`src/rtl/fetch_ctrl_pkg.sv`:
```
// fetch_ctrl_pkg: shared types and constants for the IF-stage fetch controller
package fetch_ctrl_pkg;
    localparam int XLEN = 32;
    localparam logic [1:0] INSTR_ALIGN_MASK = 2'b11;
    typedef enum logic [1:0] {REQ, WAIT, FAULT} fetch_state_t;
    function automatic logic misaligned(input logic [XLEN-1:0] pc);
        return |(pc[1:0] & INSTR_ALIGN_MASK);
    endfunction
endpackage

```
`src/rtl/fetch_ctrl_if.sv`:
```
// fetch_ctrl_if: redirect input, instruction-memory handshake and decode output slot
interface fetch_ctrl_if;
    import fetch_ctrl_pkg::*;
    logic            redirect_valid;
    logic [XLEN-1:0] redirect_pc;
    logic            imem_req;
    logic [XLEN-1:0] imem_addr;
    logic            imem_gnt;
    logic            imem_rvalid;
    logic [XLEN-1:0] imem_rdata;
    logic            if_valid;
    logic [XLEN-1:0] if_instr;
    logic [XLEN-1:0] if_pc;
    logic [XLEN-1:0] if_pc_plus_4;
    logic            if_ready;
    logic            if_fault;
    modport master (
        input  redirect_valid, redirect_pc, imem_gnt, imem_rvalid, imem_rdata, if_ready,
        output imem_req, imem_addr, if_valid, if_instr, if_pc, if_pc_plus_4, if_fault
    );
    modport slave (
        output redirect_valid, redirect_pc, imem_gnt, imem_rvalid, imem_rdata, if_ready,
        input  imem_req, imem_addr, if_valid, if_instr, if_pc, if_pc_plus_4, if_fault
    );
endinterface

```
`src/rtl/fetch_ctrl_pc_prefix_adder.sv`:
```
// pc_prefix_adder: sequential-instruction PC increment (wrapping +4)
module pc_prefix_adder
    import fetch_ctrl_pkg::*;
(
    input  logic [XLEN-1:0] a,
    output logic [XLEN-1:0] y
);
    assign y = a + XLEN'(4);
endmodule

```
`src/rtl/fetch_ctrl.sv`:
```
// fetch_ctrl: PC owner issuing one-outstanding imem fetches into a single decode slot,
// with redirect handling that discards stale in-flight responses.
module fetch_ctrl
    import fetch_ctrl_pkg::*;
#(
    parameter logic [XLEN-1:0] PC_RESET_VALUE = '0
) (
    input logic clk,
    input logic rst,
    fetch_ctrl_if.master bus
);
    fetch_state_t    state;
    logic [XLEN-1:0] pc, pc_next4, slot_instr, slot_pc;
    logic            kill, slot_valid, fault;
    logic            req, grant, outstanding, consume, bad_target;
    pc_prefix_adder u_pc_inc (.a(pc), .y(pc_next4));
    pc_prefix_adder u_if_inc (.a(slot_pc), .y(bus.if_pc_plus_4));
    // requesting only when the slot is free or draining means a response always has room
    assign req         = !rst && state == REQ && (!slot_valid || bus.if_ready);
    assign grant       = req && bus.imem_gnt;
    assign consume     = slot_valid && bus.if_ready;
    assign bad_target  = misaligned(bus.redirect_pc);
    assign outstanding = grant || ((state == WAIT || (state == FAULT && kill)) && !bus.imem_rvalid);
    assign bus.imem_req  = req;
    assign bus.imem_addr = pc;
    assign bus.if_valid  = slot_valid;
    assign bus.if_instr  = slot_instr;
    assign bus.if_pc     = slot_pc;
    assign bus.if_fault  = fault;
    always_ff @(posedge clk) begin
        if (rst) begin
            state      <= REQ;
            pc         <= PC_RESET_VALUE;
            kill       <= 1'b0;
            slot_valid <= 1'b0;
            slot_instr <= '0;
            slot_pc    <= '0;
            fault      <= 1'b0;
        end else if (bus.redirect_valid) begin
            pc         <= bus.redirect_pc;
            slot_valid <= 1'b0;
            kill       <= outstanding;
            fault      <= bad_target;
            state      <= bad_target ? FAULT : outstanding ? WAIT : REQ;
        end else begin
            if (consume)
                slot_valid <= 1'b0;
            case (state)
                REQ: if (grant) begin
                    pc    <= pc_next4;
                    state <= WAIT;
                end
                WAIT: if (bus.imem_rvalid) begin
                    if (!kill) begin
                        slot_instr <= bus.imem_rdata;
                        slot_pc    <= pc - XLEN'(4);
                        slot_valid <= 1'b1;
                    end
                    kill  <= 1'b0;
                    state <= REQ;
                end
                // a response still owed when the fault was taken just retires the kill
                default: if (bus.imem_rvalid) kill <= 1'b0;
            endcase
        end
    end
endmodule

```
`src/flat_wrapper.sv`:
```
// flat-port wrapper written by rule: the top's interface ports become plain ports
module fetch_ctrl_flat import fetch_ctrl_pkg::*;
#(
    parameter logic [XLEN-1:0] PC_RESET_VALUE = '0
)
  (clk, rst, bus_redirect_valid, bus_redirect_pc, bus_imem_gnt, bus_imem_rvalid, bus_imem_rdata, bus_if_ready, bus_imem_req, bus_imem_addr, bus_if_valid, bus_if_instr, bus_if_pc, bus_if_pc_plus_4, bus_if_fault);
  fetch_ctrl_if bus_i ();
  input logic clk;
  input logic rst;
  input wire logic [$bits(bus_i.redirect_valid)-1:0] bus_redirect_valid;
  input wire logic [$bits(bus_i.redirect_pc)-1:0] bus_redirect_pc;
  input wire logic [$bits(bus_i.imem_gnt)-1:0] bus_imem_gnt;
  input wire logic [$bits(bus_i.imem_rvalid)-1:0] bus_imem_rvalid;
  input wire logic [$bits(bus_i.imem_rdata)-1:0] bus_imem_rdata;
  input wire logic [$bits(bus_i.if_ready)-1:0] bus_if_ready;
  output wire logic [$bits(bus_i.imem_req)-1:0] bus_imem_req;
  output wire logic [$bits(bus_i.imem_addr)-1:0] bus_imem_addr;
  output wire logic [$bits(bus_i.if_valid)-1:0] bus_if_valid;
  output wire logic [$bits(bus_i.if_instr)-1:0] bus_if_instr;
  output wire logic [$bits(bus_i.if_pc)-1:0] bus_if_pc;
  output wire logic [$bits(bus_i.if_pc_plus_4)-1:0] bus_if_pc_plus_4;
  output wire logic [$bits(bus_i.if_fault)-1:0] bus_if_fault;
  assign bus_i.redirect_valid = bus_redirect_valid;
  assign bus_i.redirect_pc = bus_redirect_pc;
  assign bus_i.imem_gnt = bus_imem_gnt;
  assign bus_i.imem_rvalid = bus_imem_rvalid;
  assign bus_i.imem_rdata = bus_imem_rdata;
  assign bus_i.if_ready = bus_if_ready;
  assign bus_imem_req = bus_i.imem_req;
  assign bus_imem_addr = bus_i.imem_addr;
  assign bus_if_valid = bus_i.if_valid;
  assign bus_if_instr = bus_i.if_instr;
  assign bus_if_pc = bus_i.if_pc;
  assign bus_if_pc_plus_4 = bus_i.if_pc_plus_4;
  assign bus_if_fault = bus_i.if_fault;
  fetch_ctrl #(.PC_RESET_VALUE(PC_RESET_VALUE)) u_core (.clk(clk), .rst(rst), .bus(bus_i));
endmodule
```
`config.mk`:
```
export PLATFORM = ihp-sg13g2
export DESIGN_NAME = fetch_ctrl_flat
export DESIGN_NICKNAME = d
export VERILOG_FILES = /design/src/rtl/fetch_ctrl_pkg.sv /design/src/rtl/fetch_ctrl_if.sv /design/src/rtl/fetch_ctrl_pc_prefix_adder.sv /design/src/rtl/fetch_ctrl.sv /design/src/flat_wrapper.sv
export SDC_FILE = /design/constraint.sdc
export NUM_CORES = 1
export LEC_CHECK = 0
export ABC_AREA = 1
export BUFFER_PORTS_ARGS = -buffer_cell sg13g2_buf_2
export CAP_MARGIN = 20
export CORE_ASPECT_RATIO = 0.75
export CORE_MARGIN = 22
export CORE_UTILIZATION = 25
export DETAILED_ROUTE_END_ITERATION = 8
export PLACE_DENSITY = 0.53
export SYNTH_ARGS = -nofsm -noshare
export SYNTH_HDL_FRONTEND = slang
export SYNTH_HIERARCHICAL = 1
export SYNTH_SLANG_ARGS = --single-unit
export TNS_END_PERCENT = 50
```
`constraint.sdc`:
```
create_clock -name clk -period 6.8 [get_ports clk]
set_input_delay 1.36 -clock clk [delete_from_list [all_inputs] [get_ports clk]]
set_output_delay 1.36 -clock clk [all_outputs]
set_load 0.005 [all_outputs]
```
`ihp-sg13g2_excerpts/config.mk`:
```
# From ihp-sg13g2/config.mk (excerpt)
# The design's config.mk overrides what is set with ?=.
export DONT_USE_CELLS += \
sg13g2_lgcp_1 \
sg13g2_sighold \
sg13g2_slgcp_1 \
sg13g2_dfrbp_2
export IO_PLACER_V ?= Metal2
export IO_PLACER_H ?= Metal3
export MIN_ROUTING_LAYER    ?= Metal2
export MAX_ROUTING_LAYER    ?= Metal5
```
`ihp-sg13g2_excerpts/tech.lef`:
```
# From ihp-sg13g2/lef/sg13g2_tech.lef (excerpt)
LAYER Metal2
  TYPE ROUTING ;
  DIRECTION VERTICAL ;
  PITCH 0.48 ;
  WIDTH 0.20 ;
END Metal2
LAYER Metal3
  TYPE ROUTING ;
  DIRECTION HORIZONTAL ;
  PITCH 0.42 ;
  WIDTH 0.20 ;
END Metal3
LAYER Metal4
  TYPE ROUTING ;
  DIRECTION VERTICAL ;
  PITCH 0.48 ;
  WIDTH 0.20 ;
END Metal4
LAYER Metal5
  TYPE ROUTING ;
  DIRECTION HORIZONTAL ;
  PITCH 0.42 ;
  WIDTH 0.20 ;
END Metal5
# From ihp-sg13g2/lef/sg13g2_stdcell.lef (excerpt)
SITE CoreSite
  CLASS CORE ;
  SIZE 0.48 BY 3.78 ;
END CoreSite
```
`ihp-sg13g2_excerpts/setRC.tcl`:
```
# From ihp-sg13g2/setRC.tcl (excerpt)
# kohm/um and pF/um, for estimates until the routed wires are extracted.
set_layer_rc -layer Metal2 -resistance 2.53519E-03 -capacitance 1.69121E-04
set_layer_rc -layer Metal3 -resistance 1.54329E-03 -capacitance 1.82832E-04
set_layer_rc -layer Metal4 -resistance 6.31424E-04 -capacitance 1.66454E-04
set_layer_rc -layer Metal5 -resistance 6.84051E-04 -capacitance 8.57431E-05
set_wire_rc -signal -resistance 2.07259E-03 -capacitance 1.73072E-04
set_wire_rc -clock -resistance 2.48603E-03 -capacitance 1.44812E-04
```
`ihp-sg13g2_excerpts/cells.lib`:
```
/* Excerpt of the cell library that the flow read, with its values unchanged. Cells: for some kinds
   of gate, the type with the most total area after synthesis of the first run. It also covers part
   of the worst setup path after synthesis of the first run. Some of that path's arcs have their
   delay table, with only the index points near the path's slews and loads. Everything else is left
   out. */
/* ihp-sg13g2/lib/sg13g2_stdcell_typ_1p20V_25C.lib */
library (sg13g2_stdcell_typ_1p20V_25C) {
  delay_model : table_lookup;
  capacitive_load_unit (1,pf);
  leakage_power_unit : "1pW";
  time_unit : "1ns";
  voltage_unit : "1V";
  nom_temperature : 25;
  nom_voltage : 1.2;
  operating_conditions (sg13g2_stdcell_typ_1p20V_25C) {
    process : 1;
    temperature : 25;
    voltage : 1.2;
  }
  lu_table_template (TIMING_DELAY_7x7ds1) {
    variable_1 : input_net_transition;
    variable_2 : total_output_net_capacitance;
  }
  cell (sg13g2_a21oi_1) {
    area : 9.072;
    cell_leakage_power : 114.477;
    pin (Y) {
      direction : "output";
      function : "!((A1*A2)+B1)";
    }
    pin (A1) {
      direction : "input";
      capacitance : 0.00301392;
      rise_capacitance : 0.00298592;
      fall_capacitance : 0.00304192;
    }
    pin (A2) {
      direction : "input";
      capacitance : 0.00304949;
      rise_capacitance : 0.00309582;
      fall_capacitance : 0.00300316;
    }
    pin (B1) {
      direction : "input";
      capacitance : 0.00287829;
      rise_capacitance : 0.0029488;
      fall_capacitance : 0.00280779;
    }
  }
  cell (sg13g2_dfrbpq_1) {
    area : 48.9888;
    cell_leakage_power : 510.516;
    pin (Q) {
      direction : "output";
      function : "IQ";
      timing () {
        related_pin : "CLK";
        timing_sense : non_unate;
        timing_type : rising_edge;
        cell_rise (TIMING_DELAY_7x7ds1) {
          index_1 ("0.0186, 0.0966");
          index_2 ("0.001, 0.0234");
          values ( \
            "0.156312, 0.221556", \
            "0.193883, 0.259702" \
          );
        }
      }
    }
    pin (CLK) {
      direction : "input";
      capacitance : 0.00276968;
      rise_capacitance : 0.00296935;
      fall_capacitance : 0.00253673;
    }
    pin (D) {
      direction : "input";
      capacitance : 0.00141962;
      rise_capacitance : 0.00140953;
      fall_capacitance : 0.00142972;
    }
    pin (RESET_B) {
      direction : "input";
      capacitance : 0.00508666;
      rise_capacitance : 0.00509659;
      fall_capacitance : 0.00507838;
    }
    ff (IQ,IQN) {
      clear : "RESET_B'";
      clocked_on : "CLK";
      next_state : "D";
    }
  }
  cell (sg13g2_inv_1) {
    area : 5.4432;
    cell_leakage_power : 63.0032;
    pin (Y) {
      direction : "output";
      function : "!(A)";
    }
    pin (A) {
      direction : "input";
      capacitance : 0.00286745;
      rise_capacitance : 0.0029192;
      fall_capacitance : 0.00281571;
    }
  }
  cell (sg13g2_nand2_1) {
    area : 7.2576;
    pin (Y) {
      direction : "output";
      function : "!(A*B)";
      timing () {
        related_pin : "A";
        timing_sense : negative_unate;
        timing_type : combinational;
        cell_rise (TIMING_DELAY_7x7ds1) {
          index_1 ("0.0186, 0.0966, 0.174");
          index_2 ("0.001, 0.0234");
          values ( \
            "0.022718, 0.0868603", \
            "0.0437056, 0.129513", \
            "0.0541793, 0.163308" \
          );
        }
        cell_fall (TIMING_DELAY_7x7ds1) {
          index_1 ("0.0186, 0.0966, 0.174");
          index_2 ("0.001, 0.0234");
          values ( \
            "0.0301493, 0.124142", \
            "0.0529312, 0.165599", \
            "0.0657727, 0.201198" \
          );
        }
      }
    }
    pin (A) {
      direction : "input";
      capacitance : 0.00288593;
      rise_capacitance : 0.00292764;
      fall_capacitance : 0.00284422;
    }
    pin (B) {
      direction : "input";
      capacitance : 0.00297812;
      rise_capacitance : 0.00309603;
      fall_capacitance : 0.0028602;
    }
  }
  cell (sg13g2_nand2_2) {
    area : 10.8864;
    pin (Y) {
      direction : "output";
      function : "!(A*B)";
      timing () {
        related_pin : "A";
        timing_sense : negative_unate;
        timing_type : combinational;
        cell_fall (TIMING_DELAY_7x7ds1) {
          index_1 ("0.0966, 0.174");
          index_2 ("0.001, 0.0468");
          values ( \
            "0.0486642, 0.169885", \
            "0.0604594, 0.205843" \
          );
        }
      }
    }
    pin (A) {
      direction : "input";
      capacitance : 0.00559162;
      rise_capacitance : 0.00568422;
      fall_capacitance : 0.00549903;
    }
    pin (B) {
      direction : "input";
      capacitance : 0.00571313;
      rise_capacitance : 0.00595231;
      fall_capacitance : 0.00547395;
    }
  }
  cell (sg13g2_nand3_1) {
    area : 9.072;
    pin (Y) {
      direction : "output";
      function : "!(A*B*C)";
      timing () {
        related_pin : "A";
        timing_sense : negative_unate;
        timing_type : combinational;
        cell_fall (TIMING_DELAY_7x7ds1) {
          index_1 ("0.0966, 0.174, 0.3294");
          index_2 ("0.001, 0.0234");
          values ( \
            "0.0694206, 0.217081", \
            "0.0856332, 0.252329", \
            "0.108146, 0.311207" \
          );
        }
      }
    }
    pin (A) {
      direction : "input";
      capacitance : 0.00287977;
      rise_capacitance : 0.00291574;
      fall_capacitance : 0.0028438;
    }
    pin (B) {
      direction : "input";
      capacitance : 0.00300949;
      rise_capacitance : 0.00311491;
      fall_capacitance : 0.00290407;
    }
    pin (C) {
      direction : "input";
      capacitance : 0.00297917;
      rise_capacitance : 0.00310025;
      fall_capacitance : 0.00285809;
    }
  }
  cell (sg13g2_nand4_1) {
    area : 10.8864;
    pin (Y) {
      direction : "output";
      function : "!(A*B*C*D)";
      timing () {
        related_pin : "A";
        timing_sense : negative_unate;
        timing_type : combinational;
        cell_fall (TIMING_DELAY_7x7ds1) {
          index_1 ("0.0966, 0.174, 0.3294");
          index_2 ("0.001, 0.0234");
          values ( \
            "0.0832838, 0.269501", \
            "0.101703, 0.302745", \
            "0.128065, 0.362824" \
          );
        }
      }
    }
    pin (A) {
      direction : "input";
      capacitance : 0.00287103;
      rise_capacitance : 0.00290247;
      fall_capacitance : 0.00283958;
    }
    pin (B) {
      direction : "input";
      capacitance : 0.00301034;
      rise_capacitance : 0.00310698;
      fall_capacitance : 0.00291369;
    }
    pin (C) {
      direction : "input";
      capacitance : 0.00302907;
      rise_capacitance : 0.00313842;
      fall_capacitance : 0.00291972;
    }
    pin (D) {
      direction : "input";
      capacitance : 0.00299934;
      rise_capacitance : 0.00312127;
      fall_capacitance : 0.00287742;
    }
  }
  cell (sg13g2_nor2b_1) {
    area : 9.072;
    cell_leakage_power : 130.258;
    pin (Y) {
      direction : "output";
      function : "!(A+!B_N)";
    }
    pin (A) {
      direction : "input";
      capacitance : 0.00292348;
      rise_capacitance : 0.00299738;
      fall_capacitance : 0.00284958;
    }
    pin (B_N) {
      direction : "input";
      capacitance : 0.00226593;
      rise_capacitance : 0.00229613;
      fall_capacitance : 0.00223574;
    }
  }
  cell (sg13g2_nor3_2) {
    area : 16.3296;
    pin (Y) {
      direction : "output";
      function : "!(A+B+C)";
      timing () {
        related_pin : "C";
        timing_sense : negative_unate;
        timing_type : combinational;
        cell_rise (TIMING_DELAY_7x7ds1) {
          index_1 ("0.0186, 0.0966, 0.174, 0.3294");
          index_2 ("0.001, 0.0468");
          values ( \
            "0.0462979, 0.253526", \
            "0.0695274, 0.282839", \
            "0.0837911, 0.313448", \
            "0.103388, 0.372808" \
          );
        }
      }
    }
    pin (A) {
      direction : "input";
      capacitance : 0.00575969;
      rise_capacitance : 0.00569391;
      fall_capacitance : 0.00582547;
    }
    pin (B) {
      direction : "input";
      capacitance : 0.0057518;
      rise_capacitance : 0.00575015;
      fall_capacitance : 0.00575344;
    }
    pin (C) {
      direction : "input";
      capacitance : 0.00557185;
      rise_capacitance : 0.00574315;
      fall_capacitance : 0.00540054;
    }
  }
  cell (sg13g2_o21ai_1) {
    area : 9.072;
    cell_leakage_power : 126.64;
    pin (Y) {
      direction : "output";
      function : "!((A1+A2)*B1)";
    }
    pin (A1) {
      direction : "input";
      capacitance : 0.00337155;
      rise_capacitance : 0.00346418;
      fall_capacitance : 0.00327892;
    }
    pin (A2) {
      direction : "input";
      capacitance : 0.0033406;
      rise_capacitance : 0.00352754;
      fall_capacitance : 0.00315366;
    }
    pin (B1) {
      direction : "input";
      capacitance : 0.00320963;
      rise_capacitance : 0.00329962;
      fall_capacitance : 0.00311964;
    }
  }
}
```
# The excerpt's cells in the synthesized netlist of the first run
# cell_type count area_um2
set synth_cell_usage {}
lappend synth_cell_usage {dfrbpq_1 101 4947.9}
lappend synth_cell_usage {a21oi_1 141 1279.2}
lappend synth_cell_usage {o21ai_1 112 1016.1}
lappend synth_cell_usage {inv_1 100 544.3}
lappend synth_cell_usage {nor2b_1 55 499.0}
lappend synth_cell_usage {nand2_1 41 297.6}
lappend synth_cell_usage {nor3_2 14 228.6}
lappend synth_cell_usage {nand4_1 16 174.2}
lappend synth_cell_usage {nand3_1 13 117.9}
lappend synth_cell_usage {nand2_2 4 43.5}
lappend synth_cell_usage {{types not in the excerpt (16)} 143 1435.1}
lappend synth_cell_usage {total 740 10583.3}

# Cell delays on the worst setup path before layout of the first run
# OpenSTA, ideal clock, no wires.
dict set report synth_launch {
  kind {flip-flop to output port}
  launch_clock_arrival_ns 0.0000
}
# cell_type arc edges input_transition_ns fanout output_load_pF cell_delay_ns
set synth_arcs {}
lappend synth_arcs {dfrbpq_1 CLK->Q rise->rise 0.0000 5 0.0229 0.2110}
lappend synth_arcs {nand2_2 A->Y rise->fall 0.1011 3 0.0136 0.0832}
lappend synth_arcs {nor3_2 C->Y fall->rise 0.0653 5 0.0170 0.1339}
lappend synth_arcs {nand4_1 A->Y rise->fall 0.1458 3 0.0136 0.2052}
lappend synth_arcs {nor3_2 C->Y fall->rise 0.1944 5 0.0170 0.1685}
lappend synth_arcs {nand4_1 A->Y rise->fall 0.1622 3 0.0136 0.2109}
lappend synth_arcs {nor3_2 C->Y fall->rise 0.1966 5 0.0170 0.1690}
lappend synth_arcs {nand4_1 A->Y rise->fall 0.1625 3 0.0136 0.2110}
lappend synth_arcs {nor3_2 C->Y fall->rise 0.1967 4 0.0140 0.1537}
lappend synth_arcs {nand4_1 A->Y rise->fall 0.1456 4 0.0159 0.2247}
lappend synth_arcs {nor3_2 C->Y fall->rise 0.2162 7 0.0228 0.2038}
lappend synth_arcs {nand3_1 A->Y rise->fall 0.1983 2 0.0051 0.1206}
lappend synth_arcs {nand2_1 A->Y fall->rise 0.0952 1 0.0029 0.0507}
lappend synth_arcs {nand2_1 A->Y rise->fall 0.0384 1 0.0050 0.0536}
dict set report synth_path_end {
  arrival_time_ns 2.1996
  required_ns 5.4400
  path_slack_ns 3.2404
}

==> flow_summary.json, run 1 <==
{
  "p_per_area_nw_per_um2": 110,
  "antenna_found_initial": 0,
  "die_h_um": 222,
  "worstSkewPairLatency_ps": 300,
  "yosysWarnings": 6,
  "start_util_pct": 25.7,
  "grt_use_total_pct": 5.79,
  "overflow": 0,
  "final_layout_size_suffix_gt1_share_pct": 22.1,
  "drv_fanout": 1,
  "hp-class": "reg2reg",
  "cts_resized": 0,
  "fp.dieArea_um2": 62600,
  "worstSetupPathType": "reg2out",
  "place_hpwl_um": 22500,
  "nWellTaps": 0,
  "wirelength_um": 27500,
  "hold_ws_ps": 284,
  "syn_area_um2": 10600,
  "diodes": 0,
  "cp.arrival_ps": 3230,
  "cts_tree": "done",
  "synth_cells": 740,
  "dr.pass1.iters": 4,
  "antenna_left": 0,
  "syn_avg_cell_area_um2": 14.3,
  "cts.sinks": 101,
  "nets": 1143,
  "finClkSkew_ps": 6.59,
  "ys_seq_area_share_pct": 46.8,
  "grt_pass1_wl_um": 41100,
  "multi_input_area_um2": 4760,
  "cts_root_buf": "buf_8",
  "num_vias": 5579,
  "end_kind": "output pin",
  "final_cells": 1082,
  "reg2reg_from": "u_core/bus.imem_addr[2]",
  "fillers": 2797,
  "register_area_um2": 4950,
  "drcViolationCount": 0,
  "syn2layout_area_growth_pct": 32.5,
  "fp-row-count": 46,
  "finalSetupViolCount": 0,
  "final-max-slew-violation-count": 0,
  "wl_per_cell_um": 25.4,
  "first_global_vias": 5886,
  "ioPinCount": 201,
  "grt_start_max_net_pins": 17,
  "dp_cells": 1054,
  "core_um2": 41200,
  "outcome": "complete, but fails checks",
  "clkTransAtPathRegs_ps": 30,
  "drtIter0Drc": 148,
  "startpoint": "u_core/bus.if_pc[2]",
  "crit_fanout": 7,
  "cts_buffer_depth": 2,
  "fmax_mhz": 218,
  "numCtsBuffers": 17,
  "worstPathRequired_ps": 5440,
  "via_per_inst": 5.16,
  "rsz0062_at_grt": "false",
  "worst_slew_pin_slew_ps": 336,
  "ys_ff_latch": 101,
  "peakVddDrop_mv": 1.03,
  "io_buffer_count": 200,
  "ctsHoldBuffers": 0,
  "violations": "fanout limit",
  "utilization_pct": 34.0,
  "hold_viol": 0,
  "leakagePower_nw": 1750,
  "die_w_um": 282,
  "slew_headroom_pct": 86.6,
  "layout_worst_path_cycle_share_pct": 67.6,
  "fin_crit_ps": 4590,
  "post-cts-setup-buffers": 0,
  "synth.distinct_cells": 26,
  "crit_path_start_kind": "register",
  "finalSetupTns_ps": 0,
  "hp-start": "u_core/bus.if_instr[13]",
  "cts-htree-levels": 4,
  "place.gp.congestion": 0.560,
  "max_cap_violations": 0
}
worst max-delay path, stage by stage (launching register included):
cell and delay, ps:
dfrbpq_1 240, nand2_2 100, nor3_2 150, nand4_1 280
nor3_2 230, nand4_1 290, nor3_2 240, nand4_1 270
nor3_2 200, nand4_1 280, nor3_2 310, nand3_1 160
nand2_1 60, nand2_1 50, buf_2 80
sequential cells by signal (all words and copies together) (netlist names):
name	count
u_core/kill	1
u_core/bus.if_fault	1
u_core/bus.imem_addr	32
u_core/bus.if_instr	32
u_core/state	2
u_core/bus.if_pc	32
u_core/bus.if_valid	1
Yosys cell counts:
library cell | instances | area share (%)
a21oi_1 | 141 | 12
o21ai_1 | 112 | 9.6
dfrbpq_1 | 101 | 47
inv_1 | 100 | 5.1
nor2b_1 | 55 | 4.7
nand2_1 | 41 | 2.8
buf_1 | 40 | 2.7
nor2_1 | 32 | 2.2
xnor2_1 | 27 | 3.7
nand4_1 | 16 | 1.6
xor2_1 | 15 | 2.1
nor3_2 | 14 | 2.2
nand3_1 | 13 | 1.1
nor3_1 | 7 | 0.60
nand2_2 | 4 | 0.41
a22oi_1 | 3 | 0.31
and2_1 | 3 | 0.26
nand2b_1 | 3 | 0.26
nor2b_2 | 3 | 0.36
nor4_1 | 3 | 0.31
buf_4 | 2 | 0.27
a21o_1 | 1 | 0.12
and3_1 | 1 | 0.12
buf_2 | 1 | 0.086
nor2_2 | 1 | 0.10
tiehi | 1 | 0.069
cells by family after synthesis:
group,after synthesis,share of synthesized area [%]
AOI/OAI and AO/OA,257,22.1
xor gates and xnor gates,42,5.76
buffers and inverters,143,8.25
DFF,101,46.8
other,1,0.0686
and+or+nand+nor,196,17.1
routing by layer:
layer | global-route usage [%] | vias to the layer above | routed length [um]
Metal2 | 13.0 | 2463 | 14000
Metal1 | - | 3102 | -
Metal3 | 10.4 | 14 | 13400
Metal4 | 0 | 0 | 49
Metal5 | 0 | - | 0
where the power goes:
group          switching [mW]  internal (mW)
logic                  0.0751         0.0629
clock network           0.192          0.357
registers              0.0242          0.836
cells in the final DEF (no fill, tap or decap), drive strengths merged:
cell type,count
tiehi,101
nand2b,3
a21o,1
and2,3
inv,111
buf,274
a21oi,141
nor4,3
xnor2,27
a22oi,3
nand3,13
o21ai,112
nor3,21
dfrbpq,101
nor2b,58
and3,1
nand2,45
nor2,33
xor2,15
nand4,16
stage by stage:
stage	setup slack [ps]	instance area [um^2]	total power, mW
finish	2210	14000	1.55
global route	1690	14000	1.61
CTS	2070	14000	1.57
detailed placement	2410	13200	1.01
global placement	2550	13200	1.01
floorplan	3240	11300	0.943
worst paths after layout:
check                        endpoint  slack [ps]  cells after the start
min           u_core/bus.if_instr[13]         280                      2
max              bus_if_pc_plus_4[30]        2210                     14
max reg2reg  u_core/bus.imem_addr[29]        3510                     15
min reg2reg   u_core/bus.if_instr[13]         280                      2
area by class of cell:
| cell class | instances | share of cell area [%] |
|---|---|---|
| Inverter | 100 | 3.88 |
| Sequential cell | 101 | 35.3 |
| Timing Repair Buffer | 257 | 15.9 |
| Tie cell | 101 | 5.23 |
| Clock inverter | 11 | 0.427 |
| Clock buffer | 17 | 5.35 |
| Multi-Input combinational cell | 495 | 33.9 |
No activity file was read; power rests on OpenSTA's default activity.
==> run 2: changes to the inputs <==
ABC_AREA = 0   (was 1)
PLACE_DENSITY = 0.54   (was 0.53)
clock period = 3.7 ns   (was 6.8 ns; I/O delays follow)
==> run 2 against run 1 <==
Net effect: the flow still finishes with violations (fanout limit); global-route usage up 0.10 points; first-iteration DRC count up 10%; worst setup slack worse by 1100 ps; sequential power up 80%; final area up 4.6%; synthesized cell count down 3.2%; register-to-register slack worse by 1800 ps; sequential share of layout area down 1.6 points; die area up 5.1%; core utilization down 0.92 points; wire length up 8.8%; clock power up 83%; largest cell class is now multi-input combinational cells.
==> flow_summary.json, run 2 <==
{
  "netlist_top_cells_area": "dfrbpq_1 (44%), xnor2_1 (7.0%), nand2_1 (6.2%), o21ai_1 (5.5%), a21oi_1 (5.4%)",
  "start_util_pct": 25.4,
  "first_global_vias": 5919,
  "fmax_mhz": 379,
  "ctsHoldBuffers": 0,
  "final_common_cell": "buf_2",
  "peakVddDrop_mv": 2.66,
  "nWellTaps": 0,
  "worst_slew_pin_slew_ps": 571,
  "place_hpwl_um": 24700,
  "ys.flop_type": "dfrbpq_1",
  "grt_pass1_wl_um": 43400,
  "via_per_inst": 5.30,
  "dr.pass1.iters": 4,
  "ys_seq_area_share_pct": 44.0,
  "drv_fanout": 1,
  "fin_crit_ps": 2640,
  "violations": "fanout limit",
  "layout_setup_ws_ps": 1060,
  "crit_fanout": 8,
  "syn2layout_area_growth_pct": 30.4,
  "multi_input_area_um2": 5680,
  "register_area_um2": 4950,
  "drcViolationCount": 0,
  "wirelength_um": 29900,
  "syn_avg_cell_area_um2": 15.7,
  "post-cts-setup-buffers": 0,
  "hp-class": "reg2reg",
  "yosysTopAreaCell": "dfrbpq_1",
  "cts_root_buf": "buf_8",
  "fp.dieArea_um2": 65800,
  "diodes": 0,
  "cts_resized": 0,
  "p_per_area_nw_per_um2": 191,
  "grt_start_max_net_pins": 17,
  "max_cap_violations": 0,
  "pre_cts_ws_ps": 1320,
  "fin_area_um2": 14700,
  "die_w_um": 289,
  "fp-row-count": 48,
  "cp.arrival_ps": 1900,
  "slew_headroom_pct": 77.2,
  "end_kind": "output pin",
  "finalSetupViolCount": 0,
  "worstSkewPairLatency_ps": 300,
  "rsz0062_at_grt": "false",
  "final_layout_size_suffix_gt1_share_pct": 22.4,
  "netlist.area_leader.share_pct": 44.0,
  "leakagePower_nw": 1910,
  "overflow": 0,
  "syn_area_um2": 11200,
  "grt_use_total_pct": 5.89,
  "nets": 1129,
  "worstSetupPathType": "reg2out",
  "fillers": 2991,
  "placed_area_um2": 13900,
  "core_um2": 44300,
  "final-max-slew-violation-count": 0,
  "crit_path_start_kind": "register",
  "layout_common_cells": "buf_2 (201), dfrbpq_1 (101), tiehi (101)",
  "outcome": "complete, but fails checks",
  "synth_cells": 716,
  "wl_per_cell_um": 28.0,
  "cts.sinks": 101,
  "cts-htree-levels": 4,
  "place.gp.congestion": 0.559,
  "synth_commonest_cells": "dfrbpq_1 (101), nand2_1 (96), o21ai_1 (68)",
  "die_h_um": 228,
  "cts_tree": "done",
  "finalSetupTns_ps": 0,
  "antenna_found_initial": 0,
  "ys_ff_latch": 101,
  "clkTransAtPathRegs_ps": 30,
  "synth.distinct_cells": 31,
  "numCtsBuffers": 17,
  "finClkSkew_ps": 6.80,
  "ioPinCount": 201,
  "num_vias": 5656,
  "worstPathRequired_ps": 2960,
  "hold_viol": 0,
  "antenna_left": 0,
  "cts_buffer_depth": 2,
  "layout_worst_path_cycle_share_pct": 71.3,
  "yosysMostFrequentCell": "dfrbpq_1",
  "yosysWarnings": 6,
  "io_buffer_count": 200,
  "drtIter0Drc": 163
}
==> run 2: cells by family after synthesis <==
| group | Yosys count | share of synthesized area, % |
|---|---|---|
| xor gates and xnor gates | 79 | 10.2 |
| DFF | 101 | 44.0 |
| other | 1 | 0.0646 |
| AOI/OAI and AO/OA | 138 | 11.2 |
| muxes | 32 | 5.18 |
| buffers and inverters | 75 | 5.42 |
| and+or+nand+nor | 290 | 23.9 |
==> run 2: metal layers <==
metal   vias up  wire (um)  track usage [%]
Metal1     3109          -                -
Metal4        2        102                0
Metal5        -          2                0
Metal3       24      14100             10.3
Metal2     2521      15700             13.5
==> run 2: worst paths after layout <==
kind	start	depth (start not counted)	slack (ps)	endpoint
max reg2reg	u_core/bus.imem_addr[4]	8	1690	u_core/bus.imem_addr[29]
min reg2reg	u_core/bus.if_instr[24]	2	290	u_core/bus.if_instr[24]
max	u_core/bus.if_pc[3]	6	1060	bus_if_pc_plus_4[31]
min	u_core/bus.if_instr[24]	2	290	u_core/bus.if_instr[24]
==> run 2: cell type report <==
class	instances	share of cell area, %
clock buffers	17	5.11
repair buffers	278	16.2
flip-flops and latches	101	33.7
inverters	21	0.780
tie cells	101	5.00
clock inverters	11	0.408
multi-input cells	539	38.7
==> run 2: report_power, final <==
part	total, mW	internal (mW)	switching (mW)
Sequential	1.55	1.52	0.0331
Clock	1.01	0.656	0.354
Combinational	0.243	0.115	0.128
==> run 2: through the flow <==
stage                     hold WS [ps]  instances  utilization, %  power (mW)
final                              295       1068            33.1        2.80
after global routing               309       1068            33.1        2.91
after CTS                          299       1068            33.1        2.84
after detailed placement           290       1040            31.3        1.81
after global placement             286       1040            31.3        1.81
after floorplan                    285        816               -        1.70
==> run 2: worst max-delay path, stage by stage (launching register included) <==
cell and delay, ps:
dfrbpq_1 240, nand4_1 450, or4_1 340, buf_1 160
nor4_1 170, xor2_1 150, buf_2 90
==> run 3: changes to the inputs <==
ABC_AREA = 1   (was 0)
PLACE_DENSITY = 0.53   (was 0.54)
clock period = 2.5 ns   (was 3.7 ns; I/O delays follow)
==> run 3 against run 2 <==
Net effect: the run ends with fanout limit, setup timing unresolved; final area down 0.14%; die area down 4.9%; combinational power up 65%; worst hold slack worse by 12 ps; clock skew down 3.7 ps; total power up 51%; global-route usage up 0.071 points; highest routed layer is now Metal4.
==> flow_summary.json, run 3 (same netlist as run 1, synthesis figures left out) <==
{
  "ioPinCount": 201,
  "final-max-slew-violation-count": 0,
  "fillers": 2764,
  "worstSkewPairLatency_ps": 300,
  "violations": "fanout limit, setup timing",
  "layout_common_cells": "buf_2 (208), a21oi_1 (139), buf_1 (125)",
  "cts_root_buf": "buf_8",
  "max_cap_violations": 0,
  "grt_use_total_pct": 5.96,
  "finalPower_mw": 4.24,
  "slew_headroom_pct": 86.9,
  "via_per_inst": 5.04,
  "crit_fanout": 6,
  "leakagePower_nw": 1720,
  "finClkSkew_ps": 3.12,
  "finalSetupTns_ps": -4090,
  "cp_common_cell": "nor3_2",
  "crit_slowest_cell": "dfrbpq_2",
  "place.gp.congestion": 0.557,
  "dp_cells": 1091,
  "hp-class": "reg2reg",
  "layout_setup_ws_ps": -465,
  "first_global_vias": 6140,
  "max_stage_delay_ps": 190,
  "diodes": 0,
  "register_area_um2": 4960,
  "dr.pass1.iters": 4,
  "hold_viol": 0,
  "hold_ws_ps": 282,
  "numCtsBuffers": 17,
  "ctsHoldBuffers": 0,
  "fin_crit_ps": 2970,
  "worst-r2r-cell-count": 18,
  "placed_area_um2": 13500,
  "die_h_um": 222,
  "fp-row-count": 46,
  "p_per_area_nw_per_um2": 290,
  "crit_end": "bus_if_pc_plus_4[28]",
  "reg2reg_from": "u_core/bus.imem_addr[2]",
  "cts.sinks": 101,
  "wirelength_um": 28300,
  "fmax_mhz": 337,
  "grt_start_max_net_pins": 17,
  "outcome": "complete, but fails checks",
  "nets": 1217,
  "pre_cts_ws_ps": -74.6,
  "finalSetupViolCount": 12,
  "layout_worst_path_cycle_share_pct": 119,
  "start_util_pct": 25.7,
  "cp.arrival_ps": 2470,
  "place_hpwl_um": 22800,
  "peakVddDrop_mv": 3.67,
  "worst_slew_pin_slew_ps": 328,
  "antenna_found_initial": 0,
  "cts_buffer_depth": 2,
  "overflow": 0,
  "syn2layout_area_growth_pct": 38.4,
  "path_cells": "nand2_2 > nor3_2 > buf_1 > nand4_1 > buf_4 > nor3_2 > buf_1 > nand4_1 > buf_2 > nor3_2 > nand4_1 > nor3_2 > nand4_1 > nor3_2 > buf_2 > xor2_1 > buf_2",
  "final_layout_size_suffix_gt1_share_pct": 22.3,
  "multi_input_area_um2": 4780,
  "drcViolationCount": 0,
  "final_common_cell": "buf_2",
  "core_um2": 41200,
  "io_buffer_count": 200,
  "reg2reg_slack_ps": 160,
  "clkTransAtPathRegs_ps": 30,
  "grt_pass1_wl_um": 42200,
  "drtIter0Drc": 199,
  "cts-htree-levels": 4,
  "fp.dieArea_um2": 62600,
  "rsz0062_at_grt": "true",
  "fin_area_um2": 14600,
  "drv_fanout": 1,
  "crit_path_start_kind": "register",
  "end_kind": "output pin",
  "utilization_pct": 35.5,
  "wl_per_cell_um": 24.4,
  "die_w_um": 282,
  "r2r_end": "u_core/bus.imem_addr[28]",
  "antenna_left": 0,
  "worstSetupPathType": "reg2out",
  "worstPathRequired_ps": 2000,
  "num_vias": 5841,
  "startpoint": "u_core/bus.if_pc[3]",
  "cts_tree": "done",
  "nWellTaps": 0,
  "final_cells": 1160
}
==> run 3: worst min path at each step <==
stage	depth (start not counted)	to	start
after floorplan	2	u_core/bus.if_instr[13]	u_core/bus.if_instr[13]
after global placement	2	u_core/bus.if_instr[3]	u_core/bus.if_instr[3]
after detailed placement	2	u_core/bus.if_instr[16]	u_core/bus.if_instr[16]
after CTS	2	u_core/bus.if_instr[16]	u_core/bus.if_instr[16]
after global routing	2	u_core/bus.if_instr[9]	u_core/bus.if_instr[9]
final	2	u_core/bus.if_instr[16]	u_core/bus.if_instr[16]
==> run 3: layer usage <==
metal,GRT usage [%],wire [um],vias up
Metal1,-,-,3254
Metal2,13.6,14500,2560
Metal3,10.6,13600,27
Metal4,0,249,0
Metal5,0,0,-
==> run 3: final cells by class <==
| type | count | share of cell area [%] |
|---|---|---|
| clock inverter | 11 | 0.409 |
| sequential | 101 | 33.8 |
| multi-input combinational | 495 | 32.6 |
| inverter | 100 | 3.72 |
| timing repair buffer | 331 | 19.1 |
| tie | 101 | 5.01 |
| clock buffer | 21 | 5.32 |
==> run 3: what timing repair did <==
item                                    4_1_cts  5_1_grt
pin swaps                                     2       17
endpoints found under the setup margin       14       33
setup buffers                                42       23
resized for setup                             5        8
==> run 3: power breakdown <==
| group | internal (mW) | total (mW) | switching, mW |
|---|---|---|---|
| Sequential | 2.27 | 2.33 | 0.0540 |
| Combinational | 0.178 | 0.402 | 0.224 |
| Clock | 0.989 | 1.51 | 0.523 |
==> run 3: worst max-delay path: cells and delay by family, from the launching register on <==
family	cells	cell delay, ps
xor gates and xnor gates	1	90
DFF	1	190
buffers and inverters	6	620
and+or+nand+nor	10	1240
